### config.mk
export PLATFORM = ihp-sg13g2
export DESIGN_NAME = dmem_port_arbiter_flat
export DESIGN_NICKNAME = d
export VERILOG_FILES = /design/src/rtl/dmem_pkg.sv /design/src/rtl/dmem_port_arbiter_if.sv /design/src/rtl/dmem_arb_pick.sv /design/src/rtl/dmem_port_arbiter.sv /design/src/flat_wrapper.sv
export SDC_FILE = /design/constraint.sdc
export NUM_CORES = 1
export LEC_CHECK = 0
export BUFFER_PORTS_ARGS = -buffer_cell sg13g2_buf_4
export CORE_MARGIN = 25
export CORE_UTILIZATION = 25
export DETAILED_ROUTE_END_ITERATION = 6
export PLACE_DENSITY = 0.58
export SLEW_MARGIN = 20
export SYNTH_ARGS = -nofsm -noshare
export SYNTH_HDL_FRONTEND = slang
export SYNTH_SLANG_ARGS = --single-unit
### constraint.sdc
create_clock -name clk -period 7.49 [get_ports clk]
set_input_delay 0.3745 -clock clk [delete_from_list [all_inputs] [get_ports clk]]
set_output_delay 0.3745 -clock clk [all_outputs]
set_load 0.02 [all_outputs]
### src/rtl/dmem_pkg.sv
// rtl/dmem_pkg.sv - shared encodings and alignment helper for the data-memory port arbiter
package dmem_pkg;

    // Access sizes as presented on the RAM Size input
    localparam logic [1:0] SZ_BYTE  = 2'b00;
    localparam logic [1:0] SZ_HALF  = 2'b01;
    localparam logic [1:0] SZ_WORD  = 2'b10;
    localparam logic [1:0] SZ_DWORD = 2'b11;

    typedef enum logic [1:0] {
        IDLE   = 2'd0,
        ACCESS = 2'd1,
        RESP   = 2'd2
    } state_t;

    typedef enum logic {
        OWN_I = 1'b0,
        OWN_D = 1'b1
    } owner_t;

    // Only the two low address bits matter: bytes are always aligned,
    // halfwords need bit 0 clear, word and doubleword-word need both clear.
    function automatic logic is_aligned(input logic [1:0] size, input logic [1:0] addr_lo);
        case (size)
            SZ_BYTE: return 1'b1;
            SZ_HALF: return ~addr_lo[0];
            default: return (addr_lo == 2'b00);
        endcase
    endfunction

endpackage

### src/rtl/dmem_port_arbiter_if.sv
// rtl/dmem_port_arbiter_if.sv - fetch, load/store and RAM signal bundle of the arbiter
// slave  : arbiter side (takes requests and ram_dout, drives acks, read data and RAM controls)
// master : environment side (requesters plus RAM)
interface dmem_port_arbiter_if;
    logic        i_req;
    logic [8:0]  i_addr;
    logic        i_ack;
    logic [31:0] i_rdata;
    logic        i_err;

    logic        d_req;
    logic        d_rw;
    logic [1:0]  d_size;
    logic        d_sext;
    logic [8:0]  d_addr;
    logic [31:0] d_wdata;
    logic        d_ack;
    logic [31:0] d_rdata;
    logic        d_err;

    logic        ram_enable;
    logic        ram_rw;
    logic        ram_sext;
    logic [8:0]  ram_addr;
    logic [31:0] ram_din;
    logic [1:0]  ram_size;
    logic [31:0] ram_dout;

    modport slave (
        input  i_req, i_addr, d_req, d_rw, d_size, d_sext, d_addr, d_wdata, ram_dout,
        output i_ack, i_rdata, i_err, d_ack, d_rdata, d_err,
               ram_enable, ram_rw, ram_sext, ram_addr, ram_din, ram_size
    );

    modport master (
        output i_req, i_addr, d_req, d_rw, d_size, d_sext, d_addr, d_wdata, ram_dout,
        input  i_ack, i_rdata, i_err, d_ack, d_rdata, d_err,
               ram_enable, ram_rw, ram_sext, ram_addr, ram_din, ram_size
    );
endinterface

### src/rtl/dmem_arb_pick.sv
// rtl/dmem_arb_pick.sv - data-priority winner select with fetch starvation counter
// Ports: clk, reset (async, active high); i_req, d_req pending requests;
//        grant strobe (a request is accepted this cycle); owner = current winner.
module dmem_arb_pick
    import dmem_pkg::*;
#(
    parameter int STARVE_LIMIT = 4
) (
    input  logic   clk,
    input  logic   reset,
    input  logic   i_req,
    input  logic   d_req,
    input  logic   grant,
    output owner_t owner
);

    logic [3:0] starve_cnt_q;
    logic [3:0] starve_cnt_d;
    logic       d_win;

    always_comb begin
        // Data normally wins; once fetch has lost STARVE_LIMIT times in a row it goes first.
        d_win        = d_req && !(i_req && (starve_cnt_q == 4'(STARVE_LIMIT)));
        owner        = d_win ? OWN_D : OWN_I;
        starve_cnt_d = starve_cnt_q;
        if (grant) begin
            if (d_win && i_req) begin
                starve_cnt_d = (starve_cnt_q == 4'(STARVE_LIMIT)) ? starve_cnt_q
                                                                  : starve_cnt_q + 4'd1;
            end else begin
                starve_cnt_d = '0;
            end
        end
    end

    always_ff @(posedge clk or posedge reset) begin
        if (reset) begin
            starve_cnt_q <= '0;
        end else begin
            starve_cnt_q <= starve_cnt_d;
        end
    end

endmodule

### src/rtl/dmem_port_arbiter.sv
// rtl/dmem_port_arbiter.sv - shares one 512x8 data RAM between fetch and load/store ports
// Ports: clk, reset (async, active high); bus (dmem_port_arbiter_if.slave) carries the fetch
//        port i_*, the load/store port d_* and the RAM controls ram_*.
// Optional: DMEM_ALIGN_CHECK_EN answers misaligned requests with ack+err and no RAM access.
module dmem_port_arbiter
    import dmem_pkg::*;
#(
    parameter int ACCESS_CYCLES = 1,
    parameter int STARVE_LIMIT  = 4
) (
    input  logic                 clk,
    input  logic                 reset,
    dmem_port_arbiter_if.slave   bus
);

    state_t      state_q, state_d;
    owner_t      owner_q, owner_d;
    owner_t      pick_owner;
    logic [8:0]  addr_q, addr_d;
    logic        rw_q, rw_d;
    logic [1:0]  size_q, size_d;
    logic        sext_q, sext_d;
    logic [31:0] wdata_q, wdata_d;
    logic [3:0]  wait_q, wait_d;
    logic        en_q, en_d;
    logic        i_ack_q, i_ack_d;
    logic        d_ack_q, d_ack_d;
    logic        i_err_q, i_err_d;
    logic        d_err_q, d_err_d;
    logic [31:0] i_rdata_q, i_rdata_d;
    logic [31:0] d_rdata_q, d_rdata_d;
    logic        grant;

    assign grant = (state_q == IDLE) && (bus.i_req || bus.d_req);

    dmem_arb_pick #(
        .STARVE_LIMIT (STARVE_LIMIT)
    ) u_pick (
        .clk   (clk),
        .reset (reset),
        .i_req (bus.i_req),
        .d_req (bus.d_req),
        .grant (grant),
        .owner (pick_owner)
    );

    always_comb begin
        state_d   = state_q;
        owner_d   = owner_q;
        addr_d    = addr_q;
        rw_d      = rw_q;
        size_d    = size_q;
        sext_d    = sext_q;
        wdata_d   = wdata_q;
        wait_d    = wait_q;
        i_rdata_d = i_rdata_q;
        d_rdata_d = d_rdata_q;
        i_ack_d   = 1'b0;
        d_ack_d   = 1'b0;
        i_err_d   = 1'b0;
        d_err_d   = 1'b0;

        unique case (state_q)
            IDLE: begin
                if (grant) begin
                    owner_d = pick_owner;
                    if (pick_owner == OWN_D) begin
                        addr_d  = bus.d_addr;
                        rw_d    = bus.d_rw;
                        size_d  = bus.d_size;
                        sext_d  = bus.d_sext;
                        wdata_d = bus.d_wdata;
                    end else begin
                        addr_d  = bus.i_addr;
                        rw_d    = 1'b0;
                        size_d  = SZ_WORD;
                        sext_d  = 1'b0;
                    end
                    wait_d  = 4'(ACCESS_CYCLES - 1);
                    state_d = ACCESS;
`ifdef DMEM_ALIGN_CHECK_EN
                    // Misaligned: skip the RAM entirely and answer with an error.
                    if (!is_aligned(size_d, addr_d[1:0])) begin
                        state_d = RESP;
                        i_ack_d = (pick_owner == OWN_I);
                        d_ack_d = (pick_owner == OWN_D);
                        i_err_d = (pick_owner == OWN_I);
                        d_err_d = (pick_owner == OWN_D);
                    end
`endif
                end
            end
            ACCESS: begin
                if (wait_q == 4'd0) begin
                    state_d = RESP;
                    if (owner_q == OWN_I) begin
                        i_ack_d = 1'b1;
                        if (!rw_q) i_rdata_d = bus.ram_dout;
                    end else begin
                        d_ack_d = 1'b1;
                        if (!rw_q) d_rdata_d = bus.ram_dout;
                    end
                end else begin
                    wait_d = wait_q - 4'd1;
                end
            end
            RESP: begin
                state_d = IDLE;
            end
            default: begin
                state_d = IDLE;
            end
        endcase

        // Enable is registered against the next state so it covers exactly the ACCESS cycles.
        en_d = (state_d == ACCESS);
    end

    always_ff @(posedge clk or posedge reset) begin
        if (reset) begin
            state_q   <= IDLE;
            owner_q   <= OWN_I;
            addr_q    <= '0;
            rw_q      <= 1'b0;
            size_q    <= '0;
            sext_q    <= 1'b0;
            wdata_q   <= '0;
            wait_q    <= '0;
            en_q      <= 1'b0;
            i_ack_q   <= 1'b0;
            d_ack_q   <= 1'b0;
            i_err_q   <= 1'b0;
            d_err_q   <= 1'b0;
            i_rdata_q <= '0;
            d_rdata_q <= '0;
        end else begin
            state_q   <= state_d;
            owner_q   <= owner_d;
            addr_q    <= addr_d;
            rw_q      <= rw_d;
            size_q    <= size_d;
            sext_q    <= sext_d;
            wdata_q   <= wdata_d;
            wait_q    <= wait_d;
            en_q      <= en_d;
            i_ack_q   <= i_ack_d;
            d_ack_q   <= d_ack_d;
            i_err_q   <= i_err_d;
            d_err_q   <= d_err_d;
            i_rdata_q <= i_rdata_d;
            d_rdata_q <= d_rdata_d;
        end
    end

    // Write strobe only while enabled; address/data/size keep their latched values between accesses.
    assign bus.ram_enable = en_q;
    assign bus.ram_rw     = en_q & rw_q;
    assign bus.ram_sext   = sext_q;
    assign bus.ram_addr   = addr_q;
    assign bus.ram_din    = wdata_q;
    assign bus.ram_size   = size_q;
    assign bus.i_ack      = i_ack_q;
    assign bus.d_ack      = d_ack_q;
    assign bus.i_err      = i_err_q;
    assign bus.d_err      = d_err_q;
    assign bus.i_rdata    = i_rdata_q;
    assign bus.d_rdata    = d_rdata_q;

endmodule

### src/flat_wrapper.sv
// flat-port wrapper written by rule: the top's interface ports become plain ports
module dmem_port_arbiter_flat import dmem_pkg::*;
#(
    parameter int ACCESS_CYCLES = 1,
    parameter int STARVE_LIMIT  = 4
)
  (clk, reset, bus_i_req, bus_i_addr, bus_d_req, bus_d_rw, bus_d_size, bus_d_sext, bus_d_addr, bus_d_wdata, bus_ram_dout, bus_i_ack, bus_i_rdata, bus_i_err, bus_d_ack, bus_d_rdata, bus_d_err, bus_ram_enable, bus_ram_rw, bus_ram_sext, bus_ram_addr, bus_ram_din, bus_ram_size);
  dmem_port_arbiter_if bus_i ();
  input  logic clk;
  input  logic reset;
  input wire logic [$bits(bus_i.i_req)-1:0] bus_i_req;
  input wire logic [$bits(bus_i.i_addr)-1:0] bus_i_addr;
  input wire logic [$bits(bus_i.d_req)-1:0] bus_d_req;
  input wire logic [$bits(bus_i.d_rw)-1:0] bus_d_rw;
  input wire logic [$bits(bus_i.d_size)-1:0] bus_d_size;
  input wire logic [$bits(bus_i.d_sext)-1:0] bus_d_sext;
  input wire logic [$bits(bus_i.d_addr)-1:0] bus_d_addr;
  input wire logic [$bits(bus_i.d_wdata)-1:0] bus_d_wdata;
  input wire logic [$bits(bus_i.ram_dout)-1:0] bus_ram_dout;
  output wire logic [$bits(bus_i.i_ack)-1:0] bus_i_ack;
  output wire logic [$bits(bus_i.i_rdata)-1:0] bus_i_rdata;
  output wire logic [$bits(bus_i.i_err)-1:0] bus_i_err;
  output wire logic [$bits(bus_i.d_ack)-1:0] bus_d_ack;
  output wire logic [$bits(bus_i.d_rdata)-1:0] bus_d_rdata;
  output wire logic [$bits(bus_i.d_err)-1:0] bus_d_err;
  output wire logic [$bits(bus_i.ram_enable)-1:0] bus_ram_enable;
  output wire logic [$bits(bus_i.ram_rw)-1:0] bus_ram_rw;
  output wire logic [$bits(bus_i.ram_sext)-1:0] bus_ram_sext;
  output wire logic [$bits(bus_i.ram_addr)-1:0] bus_ram_addr;
  output wire logic [$bits(bus_i.ram_din)-1:0] bus_ram_din;
  output wire logic [$bits(bus_i.ram_size)-1:0] bus_ram_size;
  assign bus_i.i_req = bus_i_req;
  assign bus_i.i_addr = bus_i_addr;
  assign bus_i.d_req = bus_d_req;
  assign bus_i.d_rw = bus_d_rw;
  assign bus_i.d_size = bus_d_size;
  assign bus_i.d_sext = bus_d_sext;
  assign bus_i.d_addr = bus_d_addr;
  assign bus_i.d_wdata = bus_d_wdata;
  assign bus_i.ram_dout = bus_ram_dout;
  assign bus_i_ack = bus_i.i_ack;
  assign bus_i_rdata = bus_i.i_rdata;
  assign bus_i_err = bus_i.i_err;
  assign bus_d_ack = bus_i.d_ack;
  assign bus_d_rdata = bus_i.d_rdata;
  assign bus_d_err = bus_i.d_err;
  assign bus_ram_enable = bus_i.ram_enable;
  assign bus_ram_rw = bus_i.ram_rw;
  assign bus_ram_sext = bus_i.ram_sext;
  assign bus_ram_addr = bus_i.ram_addr;
  assign bus_ram_din = bus_i.ram_din;
  assign bus_ram_size = bus_i.ram_size;
  dmem_port_arbiter #(.ACCESS_CYCLES(ACCESS_CYCLES), .STARVE_LIMIT(STARVE_LIMIT)) u_core (.clk(clk), .reset(reset), .bus(bus_i));
endmodule
### ihp-sg13g2_excerpts/config.mk
# Some lines of ihp-sg13g2/config.mk
# The design's config.mk overrides what is set with ?=.
export DONT_USE_CELLS += \
sg13g2_lgcp_1 \
sg13g2_sighold \
sg13g2_slgcp_1 \
sg13g2_dfrbp_2
export IO_PLACER_V ?= Metal2
export IO_PLACER_H ?= Metal3
export MIN_ROUTING_LAYER    ?= Metal2
export MAX_ROUTING_LAYER    ?= Metal5
### ihp-sg13g2_excerpts/tech.lef
# Some lines of ihp-sg13g2/lef/sg13g2_tech.lef
LAYER Metal2
  TYPE ROUTING ;
  DIRECTION VERTICAL ;
  PITCH 0.48 ;
  WIDTH 0.20 ;
END Metal2
LAYER Metal3
  TYPE ROUTING ;
  DIRECTION HORIZONTAL ;
  PITCH 0.42 ;
  WIDTH 0.20 ;
END Metal3
LAYER Metal4
  TYPE ROUTING ;
  DIRECTION VERTICAL ;
  PITCH 0.48 ;
  WIDTH 0.20 ;
END Metal4
LAYER Metal5
  TYPE ROUTING ;
  DIRECTION HORIZONTAL ;
  PITCH 0.42 ;
  WIDTH 0.20 ;
END Metal5
# Some lines of ihp-sg13g2/lef/sg13g2_stdcell.lef
SITE CoreSite
  CLASS CORE ;
  SIZE 0.48 BY 3.78 ;
END CoreSite
### ihp-sg13g2_excerpts/setRC.tcl
# Some lines of ihp-sg13g2/setRC.tcl
# Resistance in kohm and capacitance in pF, per um of wire. Final timing uses extracted values instead.
set_layer_rc -layer Metal2 -resistance 2.53519E-03 -capacitance 1.69121E-04
set_layer_rc -layer Metal3 -resistance 1.54329E-03 -capacitance 1.82832E-04
set_layer_rc -layer Metal4 -resistance 6.31424E-04 -capacitance 1.66454E-04
set_layer_rc -layer Metal5 -resistance 6.84051E-04 -capacitance 8.57431E-05
set_wire_rc -signal -resistance 2.07259E-03 -capacitance 1.73072E-04
set_wire_rc -clock -resistance 2.48603E-03 -capacitance 1.44812E-04
### ihp-sg13g2_excerpts/cells.lib
/* An excerpt, not the whole library; the values are those that the flow read. It holds, for a
   selection of cell families, the type with the most instances after synthesis of run 1. It also
   covers part of the worst setup path after synthesis of run 1. Delay tables are given for some
   arcs of that path, cut to the rows and columns near its slews and loads. Of an arc's conditions,
   only those that set its delay on the path are kept. Further tables are examples, with their first
   few index points only. Everything else is left out. */
/* ihp-sg13g2/lib/sg13g2_stdcell_typ_1p20V_25C.lib */
library (sg13g2_stdcell_typ_1p20V_25C) {
  delay_model : table_lookup;
  capacitive_load_unit (1,pf);
  leakage_power_unit : "1pW";
  time_unit : "1ns";
  voltage_unit : "1V";
  nom_temperature : 25;
  nom_voltage : 1.2;
  operating_conditions (sg13g2_stdcell_typ_1p20V_25C) {
    process : 1;
    temperature : 25;
    voltage : 1.2;
  }
  power_lut_template (POWER_7x7ds1) {
    variable_1 : input_transition_time;
    variable_2 : total_output_net_capacitance;
  }
  lu_table_template (TIMING_DELAY_7x7ds1) {
    variable_1 : input_net_transition;
    variable_2 : total_output_net_capacitance;
  }
  power_lut_template (passive_POWER_7x1ds1) {
    variable_1 : input_transition_time;
  }
  cell (sg13g2_buf_1) {
    area : 7.2576;
    pin (X) {
      direction : "output";
      function : "A";
      max_capacitance : 0.3;
      timing () {
        related_pin : "A";
        timing_sense : positive_unate;
        timing_type : combinational;
        cell_rise (TIMING_DELAY_7x7ds1) {
          index_1 ("0.0186, 0.0966, 0.174");
          index_2 ("0.001, 0.0234, 0.039");
          values ( \
            "0.0497009, 0.115315, 0.158891", \
            "0.0829743, 0.149228, 0.192875", \
            "0.103788, 0.170779, 0.214343" \
          );
        }
      }
    }
    pin (A) {
      direction : "input";
      capacitance : 0.00226339;
    }
  }
  cell (sg13g2_buf_2) {
    area : 9.072;
    pin (X) {
      direction : "output";
      function : "A";
      max_capacitance : 0.6;
      timing () {
        related_pin : "A";
        timing_sense : positive_unate;
        timing_type : combinational;
        cell_fall (TIMING_DELAY_7x7ds1) {
          index_1 ("0.0186, 0.0966");
          index_2 ("0.001, 0.0468");
          values ( \
            "0.0610477, 0.122568", \
            "0.0973287, 0.160149" \
          );
        }
      }
    }
    pin (A) {
      direction : "input";
      capacitance : 0.00261926;
    }
  }
  cell (sg13g2_buf_8) {
    area : 23.5872;
    pin (X) {
      direction : "output";
      function : "A";
      max_capacitance : 2.4;
      timing () {
        related_pin : "A";
        timing_sense : positive_unate;
        timing_type : combinational;
        cell_fall (TIMING_DELAY_7x7ds1) {
          index_1 ("0.0186, 0.0966");
          index_2 ("0.001, 0.1872");
          values ( \
            "0.0630408, 0.128584", \
            "0.100198, 0.166951" \
          );
        }
      }
    }
    pin (A) {
      direction : "input";
      capacitance : 0.00856578;
    }
  }
  cell (sg13g2_dfrbpq_1) {
    area : 48.9888;
    cell_leakage_power : 510.516;
    pin (Q) {
      direction : "output";
      function : "IQ";
      max_capacitance : 0.3;
    }
    pin (CLK) {
      direction : "input";
      capacitance : 0.00276968;
      internal_power () {
        rise_power (passive_POWER_7x1ds1) {
          index_1 ("0.0186, 0.0966");
          values ( \
            "0.0110468, 0.0106605" \
          );
        }
      }
    }
    pin (D) {
      direction : "input";
      capacitance : 0.00141962;
    }
    pin (RESET_B) {
      direction : "input";
      capacitance : 0.00508666;
    }
    ff (IQ,IQN) {
      clear : "RESET_B'";
      clocked_on : "CLK";
      next_state : "D";
    }
  }
  cell (sg13g2_mux2_1) {
    area : 18.144;
    cell_leakage_power : 246.339;
    pin (X) {
      direction : "output";
      function : "(!S*A0)+(S*A1)";
      max_capacitance : 0.3;
      timing () {
        related_pin : "S";
        timing_sense : negative_unate;
        timing_type : combinational;
        when : "(A0 * !A1)";
        cell_rise (TIMING_DELAY_7x7ds1) {
          index_1 ("0.0186, 0.0966");
          index_2 ("0.001, 0.0234");
          values ( \
            "0.115562, 0.184804", \
            "0.148863, 0.218209" \
          );
        }
      }
      internal_power () {
        related_pin : "S";
        rise_power (POWER_7x7ds1) {
          index_1 ("0.0186, 0.0966");
          index_2 ("0.001, 0.0234, 0.039");
          values ( \
            "0.00907677, 0.00945737, 0.00948487", \
            "0.00898543, 0.00934673, 0.00940513" \
          );
        }
      }
    }
    pin (A0) {
      direction : "input";
      capacitance : 0.00278055;
    }
    pin (A1) {
      direction : "input";
      capacitance : 0.00288461;
    }
    pin (S) {
      direction : "input";
      capacitance : 0.00505031;
    }
  }
  cell (sg13g2_nand3_1) {
    area : 9.072;
    pin (Y) {
      direction : "output";
      function : "!(A*B*C)";
      max_capacitance : 0.3;
      timing () {
        related_pin : "C";
        timing_sense : negative_unate;
        timing_type : combinational;
        cell_fall (TIMING_DELAY_7x7ds1) {
          index_1 ("0.0186, 0.0966, 0.174");
          index_2 ("0.001, 0.0234");
          values ( \
            "0.0571511, 0.192513", \
            "0.0828929, 0.223763", \
            "0.099889, 0.250183" \
          );
        }
      }
    }
    pin (A) {
      direction : "input";
      capacitance : 0.00287977;
    }
    pin (B) {
      direction : "input";
      capacitance : 0.00300949;
    }
    pin (C) {
      direction : "input";
      capacitance : 0.00297917;
    }
  }
  cell (sg13g2_nor2_1) {
    area : 7.2576;
    pin (Y) {
      direction : "output";
      function : "!(A+B)";
      max_capacitance : 0.3;
      timing () {
        related_pin : "B";
        timing_sense : negative_unate;
        timing_type : combinational;
        cell_fall (TIMING_DELAY_7x7ds1) {
          index_1 ("0.0186, 0.0966");
          index_2 ("0.001, 0.0234");
          values ( \
            "0.0219387, 0.0737406", \
            "0.0431965, 0.119781" \
          );
        }
      }
    }
    pin (A) {
      direction : "input";
      capacitance : 0.00304068;
    }
    pin (B) {
      direction : "input";
      capacitance : 0.00291906;
    }
  }
  cell (sg13g2_nor2b_1) {
    area : 9.072;
    pin (Y) {
      direction : "output";
      function : "!(A+!B_N)";
      max_capacitance : 0.3;
      timing () {
        related_pin : "A";
        timing_sense : negative_unate;
        timing_type : combinational;
        cell_rise (TIMING_DELAY_7x7ds1) {
          index_1 ("0.0186, 0.0966, 0.174");
          index_2 ("0.001, 0.0234");
          values ( \
            "0.035322, 0.168088", \
            "0.0582541, 0.20336", \
            "0.0706163, 0.236802" \
          );
        }
      }
    }
    pin (A) {
      direction : "input";
      capacitance : 0.00292348;
    }
    pin (B_N) {
      direction : "input";
      capacitance : 0.00226593;
    }
  }
  cell (sg13g2_o21ai_1) {
    area : 9.072;
    cell_leakage_power : 126.64;
    pin (Y) {
      direction : "output";
      function : "!((A1+A2)*B1)";
      max_capacitance : 0.3;
    }
    pin (A1) {
      direction : "input";
      capacitance : 0.00337155;
    }
    pin (A2) {
      direction : "input";
      capacitance : 0.0033406;
    }
    pin (B1) {
      direction : "input";
      capacitance : 0.00320963;
    }
  }
}
* After elaboration in Yosys (flattened, before gate mapping)
Cells that the tools add are included.
Word-level totals: register bits after elaboration 123, bits of input ports 90, output and inout bits 114, word-level logic and storage cells 59
Operators by class: $add $sub $neg 2, eq/ne operators 6, muxes and demuxes 19, bitwise gates (word level) 3, reduce and logical (&&, ||, !) cells 15
Operators with widths (count):
- $mux W4 | 4
- $mux W1 | 9
- $mux W9 | 1
- $pmux W4 S2 | 1
- $reduce_and A4 Y1 | 2
- $mux W2 | 3
- $reduce_and A3 Y1 | 2
- $add A4 B1 Y4 const B | 1
- $eq A2 B1 Y1 const B | 2
- $eq A4 B3 Y1 const B | 1
- $logic_and A1 B1 Y1 | 4
- $logic_not A4 Y1 | 1
- $ne A2 B2 Y1 const B | 2
- $pmux W2 S2 | 1
- $reduce_and A2 Y1 | 2
- $sub A4 B1 Y4 const B | 1
- $logic_not A2 Y1 | 1
- $ne A2 B1 Y1 const B | 1
- $not A1 Y1 | 2
- $reduce_bool A2 Y1 | 1
- $and A1 B1 Y1 | 1
- $logic_not A1 Y1 | 1
- $logic_or A1 B1 Y1 | 1

* Longest topological paths before layout
Gate-level depths: netlist of run 1.
depth after elaboration 7, depth in mapped cells 7, mapped depth without buffers 4

* By module
Synthesis of run 1 repeated with hierarchy kept, for this count alone.
Unflattened totals: cell total of the unflattened synthesis 325, area, all modules 9260.6 um^2
By module, submodules not included:
- dmem_port_arbiter | instances 1, cells an instance 293, area an instance 8807.0 um^2, seq. area each 5780.7 um^2
- dmem_arb_pick | instances 1, cells an instance 32, area an instance 453.6 um^2, seq. area each 196.0 um^2

* Worst setup path after synthesis of run 1
OpenSTA, ideal clock, no wires.
kind input to register, start point in bus_d_req, end point reg u_core.wdata_q[10], in the netlist u_core.bus.ram_din[10], setup time 0.119 ns, arrival 1.062 ns, data required time 7.371 ns, path slack 6.309 ns, stages on the path 7, path buffers 3, cells stage by stage buf_1 nor2_1 nor2b_1 nand3_1 buf_2 buf_8 mux2_1
On the way: word-level cells in the longest chain between the ends 3, elaborated cells on any way between the ends 5, those cells by class mux: 1; reduce/logical: 4
Ends and longest elaborated chain:
- start, declared | RTL line flat_wrapper.sv:13 | input wire logic [$bits(bus_i.d_req)-1:0] bus_d_req;
- $logic_and A1 B1 Y1 or $logic_or A1 B1 Y1 (tied branches) | RTL line dmem_arb_pick.sv:23, dmem_port_arbiter.sv:34
- $mux W1 or $logic_and A1 B1 Y1 (tied branches) | RTL line dmem_arb_pick.sv:24, dmem_port_arbiter.sv:34
- $reduce_and A3 Y1 (no line) (*)
- end signal, assigned | RTL line dmem_port_arbiter.sv:143 | wdata_q <= wdata_d;
- end, declared | RTL line dmem_port_arbiter.sv:23 | logic [31:0] wdata_q, wdata_d;
Mark *: on every way between the ends. The rest lies on a longest branch, timed or not. A chain may end at the register's enable or synchronous reset.

* Worst setup path in the final report of run 1
start point reg u_core.u_pick.starve_cnt_q[0], end point reg u_core.wdata_q[20], in the netlist u_core.bus.ram_din[20]
On the way: word-level cells in the longest chain between the ends 6
Ends and longest elaborated chain:
- start, declared | RTL line dmem_arb_pick.sv:17 | logic [3:0] starve_cnt_q;
- start signal, assigned | RTL line dmem_arb_pick.sv:40 | starve_cnt_q <= starve_cnt_d;
- $eq A4 B3 Y1 | RTL line dmem_arb_pick.sv:23 | d_win = d_req && !(i_req && (starve_cnt_q == 4'(STARVE_LIMIT)));
- $logic_and A1 B1 Y1 | RTL line dmem_arb_pick.sv:23
- $logic_not A1 Y1 | RTL line dmem_arb_pick.sv:23
- $logic_and A1 B1 Y1 | RTL line dmem_arb_pick.sv:23
- $mux W1 | RTL line dmem_arb_pick.sv:24 | owner = d_win ? OWN_D : OWN_I;
- $reduce_and A3 Y1 (no line)
Every way passes these cells.

* Cells and area after synthesis of run 1, for the excerpt's cell types
Cells by type:
- dfrbpq_1 | count 122, area 5976.6 um^2
- mux2_1 | count 96, area 1741.8 um^2
- o21ai_1 | count 23, area 208.7 um^2
- buf_8 | count 9, area 212.3 um^2
- buf_1 | count 9, area 65.3 um^2
- nand3_1 | count 7, area 63.5 um^2
- nor2_1 | count 4, area 29.0 um^2
- buf_2 | count 2, area 18.1 um^2
- nor2b_1 | count 1, area 9.1 um^2
- other types (17) | count 85, area 754.5 um^2
- all cells | count 358, area 9078.9 um^2

* Worst setup path after synthesis of run 1, arc by arc
OpenSTA, ideal clock, no wires.
Launch: kind input to register, input arrival 0.3745 ns
Arcs:
- buf_1 | pins A -> X, edges rise -> rise, slew at the input 0.0000 ns, fanout 7, output load 0.0193 pF, cell delay 0.0953 ns
- nor2_1 | pins B -> Y, edges rise -> fall, slew at the input 0.0872 ns, fanout 2, output load 0.0051 pF, cell delay 0.0540 ns
- nor2b_1 | pins A -> Y, edges fall -> rise, slew at the input 0.0362 ns, fanout 3, output load 0.0083 pF, cell delay 0.0848 ns
- nand3_1 | pins C -> Y, edges rise -> fall, slew at the input 0.0892 ns, fanout 1, output load 0.0026 pF, cell delay 0.0903 ns
- buf_2 | pins A -> X, edges fall -> fall, slew at the input 0.0583 ns, fanout 6, output load 0.0403 pF, cell delay 0.1329 ns
- buf_8 | pins A -> X, edges fall -> fall, slew at the input 0.0730 ns, fanout 10, output load 0.0500 pF, cell delay 0.1064 ns
- mux2_1 | pins S -> X, edges fall -> rise, slew at the input 0.0357 ns, fanout 1, output load 0.0014 pF, cell delay 0.1241 ns
End of the path: arrival 1.0623 ns, data required time 7.3712 ns, path slack 6.3090 ns

==> results of run 1 <==
synthesized netlist by cell type (all sizes together):
library cell / count
nand4: 4
and2: 14
or4: 1
nor2: 4
and3: 1
buf: 22
nor4: 3
nand2: 6
or2: 1
nand2b: 3
a21oi: 14
nor2b: 3
o21ai: 23
nor3: 2
dfrbpq: 122
nand3: 7
a22oi: 9
mux2: 96
tielo: 1
inv: 21
a221oi: 1
metrics by stage:
stage,cell area [um^2],setup slack [ns]
6_report,13510,5.381
5_1_grt,13510,5.259
4_1_cts,13510,5.421
3_5_place_dp,11980,5.403
3_3_place_gp,11980,5.483
2_1_floorplan,9087,4.819
cell type report:
cell class                      instances  area, um^2  share of cell area
Timing Repair Buffer                  242        3215              0.2379
Sequential cell                       122        5977              0.4423
Multi-Input combinational cell        192        2656              0.1966
Tie cell                                2       14.52            0.001074
Clock inverter                          6       32.66            0.002417
Inverter                               21       114.3            0.008459
Clock buffer                           49        1504              0.1113
cell families (layout without fill, tap and decap cells):
kind of cell / Yosys count / count (layout) / synth area share
AO/OA/AOI/OAI: 47 / 47 / 0.04932
buffers and inverters: 43 / 318 / 0.04836
flip-flops: 122 / 122 / 0.6583
multiplexers: 96 / 96 / 0.1919
other: 1 / 2 / 0.0007994
AND/OR/NAND/NOR: 49 / 49 / 0.05136
registers in the layout (all words and copies together), names as in the netlist:
| name | count |
|---|---|
| u_core.bus.d_rdata | 32 |
| u_core.rw_q | 1 |
| u_core.bus.ram_sext | 1 |
| u_core.u_pick.starve_cnt_q | 4 |
| u_core.bus.i_ack | 1 |
| u_core.bus.i_rdata | 32 |
| u_core.bus.ram_size | 2 |
| u_core.bus.ram_din | 32 |
| u_core.bus.ram_addr | 9 |
| u_core.owner_q | 1 |
| u_core.wait_q | 4 |
| u_core.state_q | 2 |
| u_core.bus.d_ack | 1 |
report_power, final:
part,internal (uW),total [uW],switching [uW]
combinational,506,932,425
clock,634,883,248
sequential,1300,1420,118
path summary, 6_finish.rpt:
kind | to | slack, ns
setup / recovery | u_core.bus.ram_din[20] | 5.38
hold / removal | u_core.bus.ram_sext | 0.19
setup reg to reg | u_core.bus.ram_din[20] | 5.38
hold reg to reg | u_core.bus.d_ack | 0.29
max in group asynchronous | u_core.bus.i_rdata[30] | 6.26
min in group asynchronous | u_core.bus.i_rdata[17] | 0.40
placed cells by master, fill, tap and decap left out:
master	synthesis	layout
nand3_1	7	7
nor4_1	2	2
nor2b_2	2	2
buf_4	2	201
or4_1	1	1
mux2_1	96	96
o21ai_1	23	23
and2_1	14	14
nor2b_1	1	1
dfrbpq_1	122	122
a22oi_1	9	9
tielo	1	2
or2_1	1	1
buf_1	9	41
nand4_1	4	4
a221oi_1	1	1
inv_1	21	27
buf_8	9	33
nand2_1	6	6
nand2b_1	3	3
nor2_1	4	4
a21oi_1	14	14
nor3_1	2	2
and3_1	1	1
buf_16	0	16
nor4_2	1	1
metal layers:
layer	track usage	share of wire	vias to the layer above
Metal2	0.1472	0.58	1753
Metal1	-	-	1902
Metal5	0	0	-
Metal3	0.08226	0.41	37
Metal4	0.0006753	0.0089	0
critical path: stages (launching register included):
cell      delay (ns)
dfrbpq_1        0.22
nor2_1          0.17
nand3_1         0.25
nand3_1         0.22
buf_1           0.24
buf_1           0.23
buf_1           0.19
buf_1           0.24
mux2_1          0.22
==> flow_metrics.env, run 1 <==
export IMPL_fmax_ghz=0.4742
export IMPL_drv_fanout=1
export IMPL_dp_hpwl_um=19850
export IMPL_cp_max_fo=8
export IMPL_cp_data_arrival_time_ns=2.35
export IMPL_cp_startpoint="u_core.u_pick.starve_cnt_q[0]"
export IMPL_end_kind="register"
export IMPL_io_pins=204
export IMPL_grt_max_degree=17
export IMPL_h_tree_depth=5
export IMPL_final_antenna_net_count=0
export IMPL_avgRoutedWirePerCell_um=38.47
export IMPL_required_ns=7.73
export IMPL_fp_dieArea_um2=57870
export IMPL_clock_sinks=122
export IMPL_layout_drive_gt1_share=0.3991
export IMPL_globalplace_congestion=0.5751
export IMPL_via_per_inst=5.823
export IMPL_synth_cell_types=26
export IMPL_nWellTaps=0
export IMPL_relSlewSlack=0.8320
export IMPL_syn_inst=358
export IMPL_powerDensity_nw_per_um2=239.5
export IMPL_grt_usage=0.05577
export IMPL_hold_buffers=0
export IMPL_first_pass_iters=4
export IMPL_layout_nets=720
export IMPL_drc=0
export IMPL_setup_viol=0
export IMPL_r2r_cells=8
export IMPL_drt_wl_total_um=24390
export IMPL_routed_wl_metal4_um=216
export IMPL_power_uw=3237
export IMPL_finClkSkew_ns=0.008229
export IMPL_final_core_util=0.3762
export IMPL_placed_cells=579
export IMPL_yosys_warnings=1
export IMPL_ir_drop_uv=2484
export IMPL_drv_cap=0
export IMPL_synth_top_area_share=0.6583
export IMPL_syn_area_um2=9079
export IMPL_wl_metal2_um=14240
export IMPL_rows=50
export IMPL_antenna_diode_count=0
export IMPL_cts_buffers=49
export IMPL_status="finished with violations"
export IMPL_cts_resized=0
export IMPL_synth_area_leader_cell="dfrbpq_1"
export IMPL_synth_seq_cells=122
export IMPL_antenna_found_initial=0
export IMPL_io_buffers=201
export IMPL_fin_cells=634
export IMPL_min_period_ns=2.109
export IMPL_start_util=0.2527
export IMPL_clockBufferDepth=3
export IMPL_grt_overflow_total=0
export IMPL_nFillCells=2190
export IMPL_maxSlewViolCount=0
export IMPL_clk_latency_ns=0.37
export IMPL_hold_path_class="input pin to register"
export IMPL_fp_coreArea_um2=35930
export IMPL_synth_area_leaders="dfrbpq_1, mux2_1, buf_8"
export IMPL_rsz0062_at_grt="no"
export IMPL_die_w_um=240.6
export IMPL_fin_crit_sh=0.2816
export IMPL_ys_seq_area_frac=0.6583
export IMPL_worst_setup_path_type="register to register"
export IMPL_areaGrowthSynthToFinish_pct=48.84
export IMPL_p_leak_uw=1.531
export IMPL_avgSynthCellArea_um2=25.36
export IMPL_first_global_vias=4171
export IMPL_metal3WireLength_um=9936
export IMPL_drt_iter0_drc=202
export IMPL_finalHoldViolations=0
export IMPL_min_delay_start="bus_d_sext"
export IMPL_cts_tree="built"
export IMPL_chipHeight_um=240.6
export IMPL_worst_pin_slew_ns=0.4214
export IMPL_min_path_cells=3
export IMPL_cts_setup_buffers=0
export IMPL_fin_setup_tns_ns=0
export IMPL_grt_pass1_wl_um=35070
export IMPL_start_kind="register"
export IMPL_whs_ns=0.1907
export IMPL_clk_pin_slew_ns=0.02
export IMPL_violations="max-fanout violations"
export IMPL_vias=3692
export IMPL_r2r_start="u_core.u_pick.starve_cnt_q[0]"
export IMPL_cts_root_buffer_cell="buf_8"
Power figures use the tool's default switching activity.
==> run 2: changes to the inputs <==
--- a/config.mk
+++ b/config.mk
@@ -5,11 +5,12 @@
 export SDC_FILE = /design/constraint.sdc
 export NUM_CORES = 1
 export LEC_CHECK = 0
+export ABC_AREA = 1
 export BUFFER_PORTS_ARGS = -buffer_cell sg13g2_buf_4
 export CORE_MARGIN = 25
 export CORE_UTILIZATION = 25
 export DETAILED_ROUTE_END_ITERATION = 6
-export PLACE_DENSITY = 0.58
+export PLACE_DENSITY = 0.59
 export SLEW_MARGIN = 20
 export SYNTH_ARGS = -nofsm -noshare
 export SYNTH_HDL_FRONTEND = slang
==> constraint.sdc (replaced) <==
create_clock -name clk -period 1.74 [get_ports clk]
set_input_delay 0.087 -clock clk [delete_from_list [all_inputs] [get_ports clk]]
set_output_delay 0.087 -clock clk [all_outputs]
set_load 0.02 [all_outputs]
==> run 2 against run 1 <==
Compared with the run above:
- the flow still finishes with violations (max-fanout violations)
- synthesized area up 12%
- non-clock buffer count up 121
- critical path type unchanged
- total power rose to 4.5 times the previous value
- highest routed layer is now Metal5
- cell area up 19%
- die area up 9.1%
- wire length up 13%
- via count up 34%
==> flow_metrics.env, run 2 <==
export IMPL_p_switching_uw=4081
export IMPL_io_pins=204
export IMPL_setup_viol=0
export IMPL_pwr_share_clk=0.261
export IMPL_antenna_diode_count=0
export IMPL_via_per_inst=5.120
export IMPL_drv_cap=0
export IMPL_avgSynthCellArea_um2=17.34
export IMPL_layout_drive_gt1_share=0.3990
export IMPL_fin_crit_sh=0.8888
export IMPL_synthTopCellsByCount="dfrbpq_1, nand2_2, nand3_1"
export IMPL_synth_area_leader_cell="dfrbpq_1"
export IMPL_min_period_ns=1.547
export IMPL_io_buffers=201
export IMPL_p_int_uw=10500
export IMPL_yosys_warnings=1
export IMPL_finClkSkew_ns=0.01013
export IMPL_die_w_um=251.2
export IMPL_dp_slack_ns=0.3828
export IMPL_ir_drop_uv=11330
export IMPL_powerDensity_nw_per_um2=904.2
export IMPL_maxSlewViolCount=0
export IMPL_cts_root_buffer_cell="buf_8"
export IMPL_clock_sinks=122
export IMPL_hold_path_class="input pin to asynchronous set/reset pin"
export IMPL_h_tree_depth=5
export IMPL_rows=52
export IMPL_avgRoutedWirePerCell_um=28.58
export IMPL_cp_data_arrival_time_ns=1.79
export IMPL_grt_overflow_total=0
export IMPL_fp_coreArea_um2=39440
export IMPL_worst_pin_slew_ns=0.3312
export IMPL_drt_iter0_drc=226
export IMPL_r2r_start="u_core.u_pick.starve_cnt_q[0]"
export IMPL_fin_ws_ns=0.1934
export IMPL_finalHoldViolations=0
export IMPL_ys_seq_area_frac=0.5903
export IMPL_cp_startpoint="u_core.u_pick.starve_cnt_q[0]"
export IMPL_end_kind="register"
export IMPL_fmax_ghz=0.6466
export IMPL_cts_setup_buffers=0
export IMPL_highest_layer="Metal5"
export IMPL_swShare=0.2798
export IMPL_cp_max_fo=8
export IMPL_metal3WireLength_um=13440
export IMPL_final_core_util=0.4090
export IMPL_final_antenna_net_count=0
export IMPL_cts_buffers=49
export IMPL_clk_latency_ns=0.37
export IMPL_synth_cell_types=22
export IMPL_pwr_share_comb=0.317
export IMPL_grt_pass1_wl_um=40850
export IMPL_worst_setup_path_type="register to register"
export IMPL_grt_max_degree=17
export IMPL_layout_nets=1051
export IMPL_dp_hpwl_um=21180
export IMPL_clk_pin_slew_ns=0.02
export IMPL_syn_area_um2=10120
export IMPL_final_common_cell="buf_4"
export IMPL_drv_fanout=1
export IMPL_globalplace_congestion=0.5826
export IMPL_p_leak_uw=1.619
export IMPL_drt_wl_total_um=27580
export IMPL_nFillCells=2359
export IMPL_seq_power_share=0.422
export IMPL_cts_tree="built"
export IMPL_first_pass_iters=4
export IMPL_clockBufferDepth=3
export IMPL_synth_area_leaders="dfrbpq_1, nand2_2, nand3_1"
export IMPL_drc=0
export IMPL_synth_seq_cells=122
export IMPL_relSlewSlack=0.8679
export IMPL_cts_resized=0
export IMPL_wl_metal2_um=13780
export IMPL_first_global_vias=5423
export IMPL_required_ns=1.98
export IMPL_antenna_found_initial=0
export IMPL_fin_setup_tns_ns=0
export IMPL_synth_top_area_share=0.5903
export IMPL_fp_dieArea_um2=63120
export IMPL_status="finished with violations"
export IMPL_grt_usage=0.05921
export IMPL_start_kind="register"
export IMPL_mostFrequentLayoutCells="buf_4, nand2_2, dfrbpq_1, nand3_1, dlygate4sd3_1"
export IMPL_multiInputGateArea_um2=3320
export IMPL_nWellTaps=0
export IMPL_seqCellArea_um2=5977
export IMPL_synth_main_ff_cell="dfrbpq_1"
export IMPL_chipHeight_um=251.2
export IMPL_syn_inst=584
export IMPL_start_util=0.2567
export IMPL_areaGrowthSynthToFinish_pct=59.32
export IMPL_vias=4941
export IMPL_routed_wl_metal4_um=341
export IMPL_rsz0062_at_grt="no"
export IMPL_violations="max-fanout violations"
[run 2: cell count changes after synthesis, moves of 14 or more]
cell	delta
inv_1	+46
nand2_2	+122
nand3_1	+80
mux2_1	-96
and2_1	-14
nand2_1	+74
o21ai_1	+14
[run 2: layout make-up]
class	count	area share
clock inverter	6	0.002025
tie	2	0.0008999
clock buffer	49	0.09325
timing repair buffer	363	0.3047
multi-input combinational	356	0.2058
inverter	67	0.02272
sequential	122	0.3705
[run 2: logic make-up after synthesis]
| family | Yosys count | share of synthesized area |
|---|---|---|
| AO/OA/AOI/OAI | 42 | 0.03817 |
| XOR/XNOR | 3 | 0.004301 |
| other | 1 | 0.0007168 |
| AND/OR/NAND/NOR | 311 | 0.2855 |
| flip-flops | 122 | 0.5903 |
| buffers and inverters | 105 | 0.08100 |
[run 2: per-layer routing]
metal	up-vias	track usage
Metal1	2690	-
Metal2	2189	0.1361
Metal3	57	0.1037
Metal4	5	0
Metal5	-	0
[run 2: worst max-delay path, cell delays in order, from the launching register on]
cell	delay [ns]
dfrbpq_1	0.22
nor2_1	0.08
nand3_1	0.10
buf_1	0.16
nand2_1	0.10
buf_1	0.20
nand2_1	0.08
nand3_1	0.05
dlygate4sd3_1	0.39
nand2_1	0.05
[run 2: path summary, 6_finish.rpt]
| path | end | slack [ns] | depth (start not counted) |
|---|---|---|---|
| setup reg to reg | u_core.bus.ram_addr[4] | 0.19 | 9 |
| max in group asynchronous | u_core.bus.i_rdata[1] | 1.16 | 4 |
| hold / removal | u_core.bus.ram_addr[5] | 0.007 | 2 |
| setup / recovery | u_core.bus.ram_addr[4] | 0.19 | 9 |
| min in group clk | u_core.bus.ram_addr[2] | 0.02 | 5 |
| hold reg to reg | u_core.wait_q[3] | 0.27 | 2 |
[run 2: metrics by stage]
| stage | total power, uW | instances | area [um^2] | hold slack [ns] |
|---|---|---|---|---|
| global route | 15340 | 965 | 16130 | 0.01370 |
| floorplan | 8456 | 585 | 10130 | 0.1864 |
| CTS | 14730 | 965 | 16130 | 0.002032 |
| global placement | 10660 | 826 | 13220 | 0.2569 |
| detailed placement | 10700 | 826 | 13220 | 0.2628 |
| finish | 14580 | 965 | 16130 | 0.006794 |
[run 2: power groups by stage]
stage,sequential [uW],combinational (uW),clock (uW)
3_3_place_gp,6180,4480,0
2_1_floorplan,6720,1730,0
5_1_grt,6270,5050,4020
3_5_place_dp,6170,4520,0
6_report,6160,4620,3810
4_1_cts,6170,4690,3860
[run 2: repair_timing]
item	CTS	global route
endpoints found under the setup margin	0	0
hold buffers	84	0
hold endpoints to repair	109	0
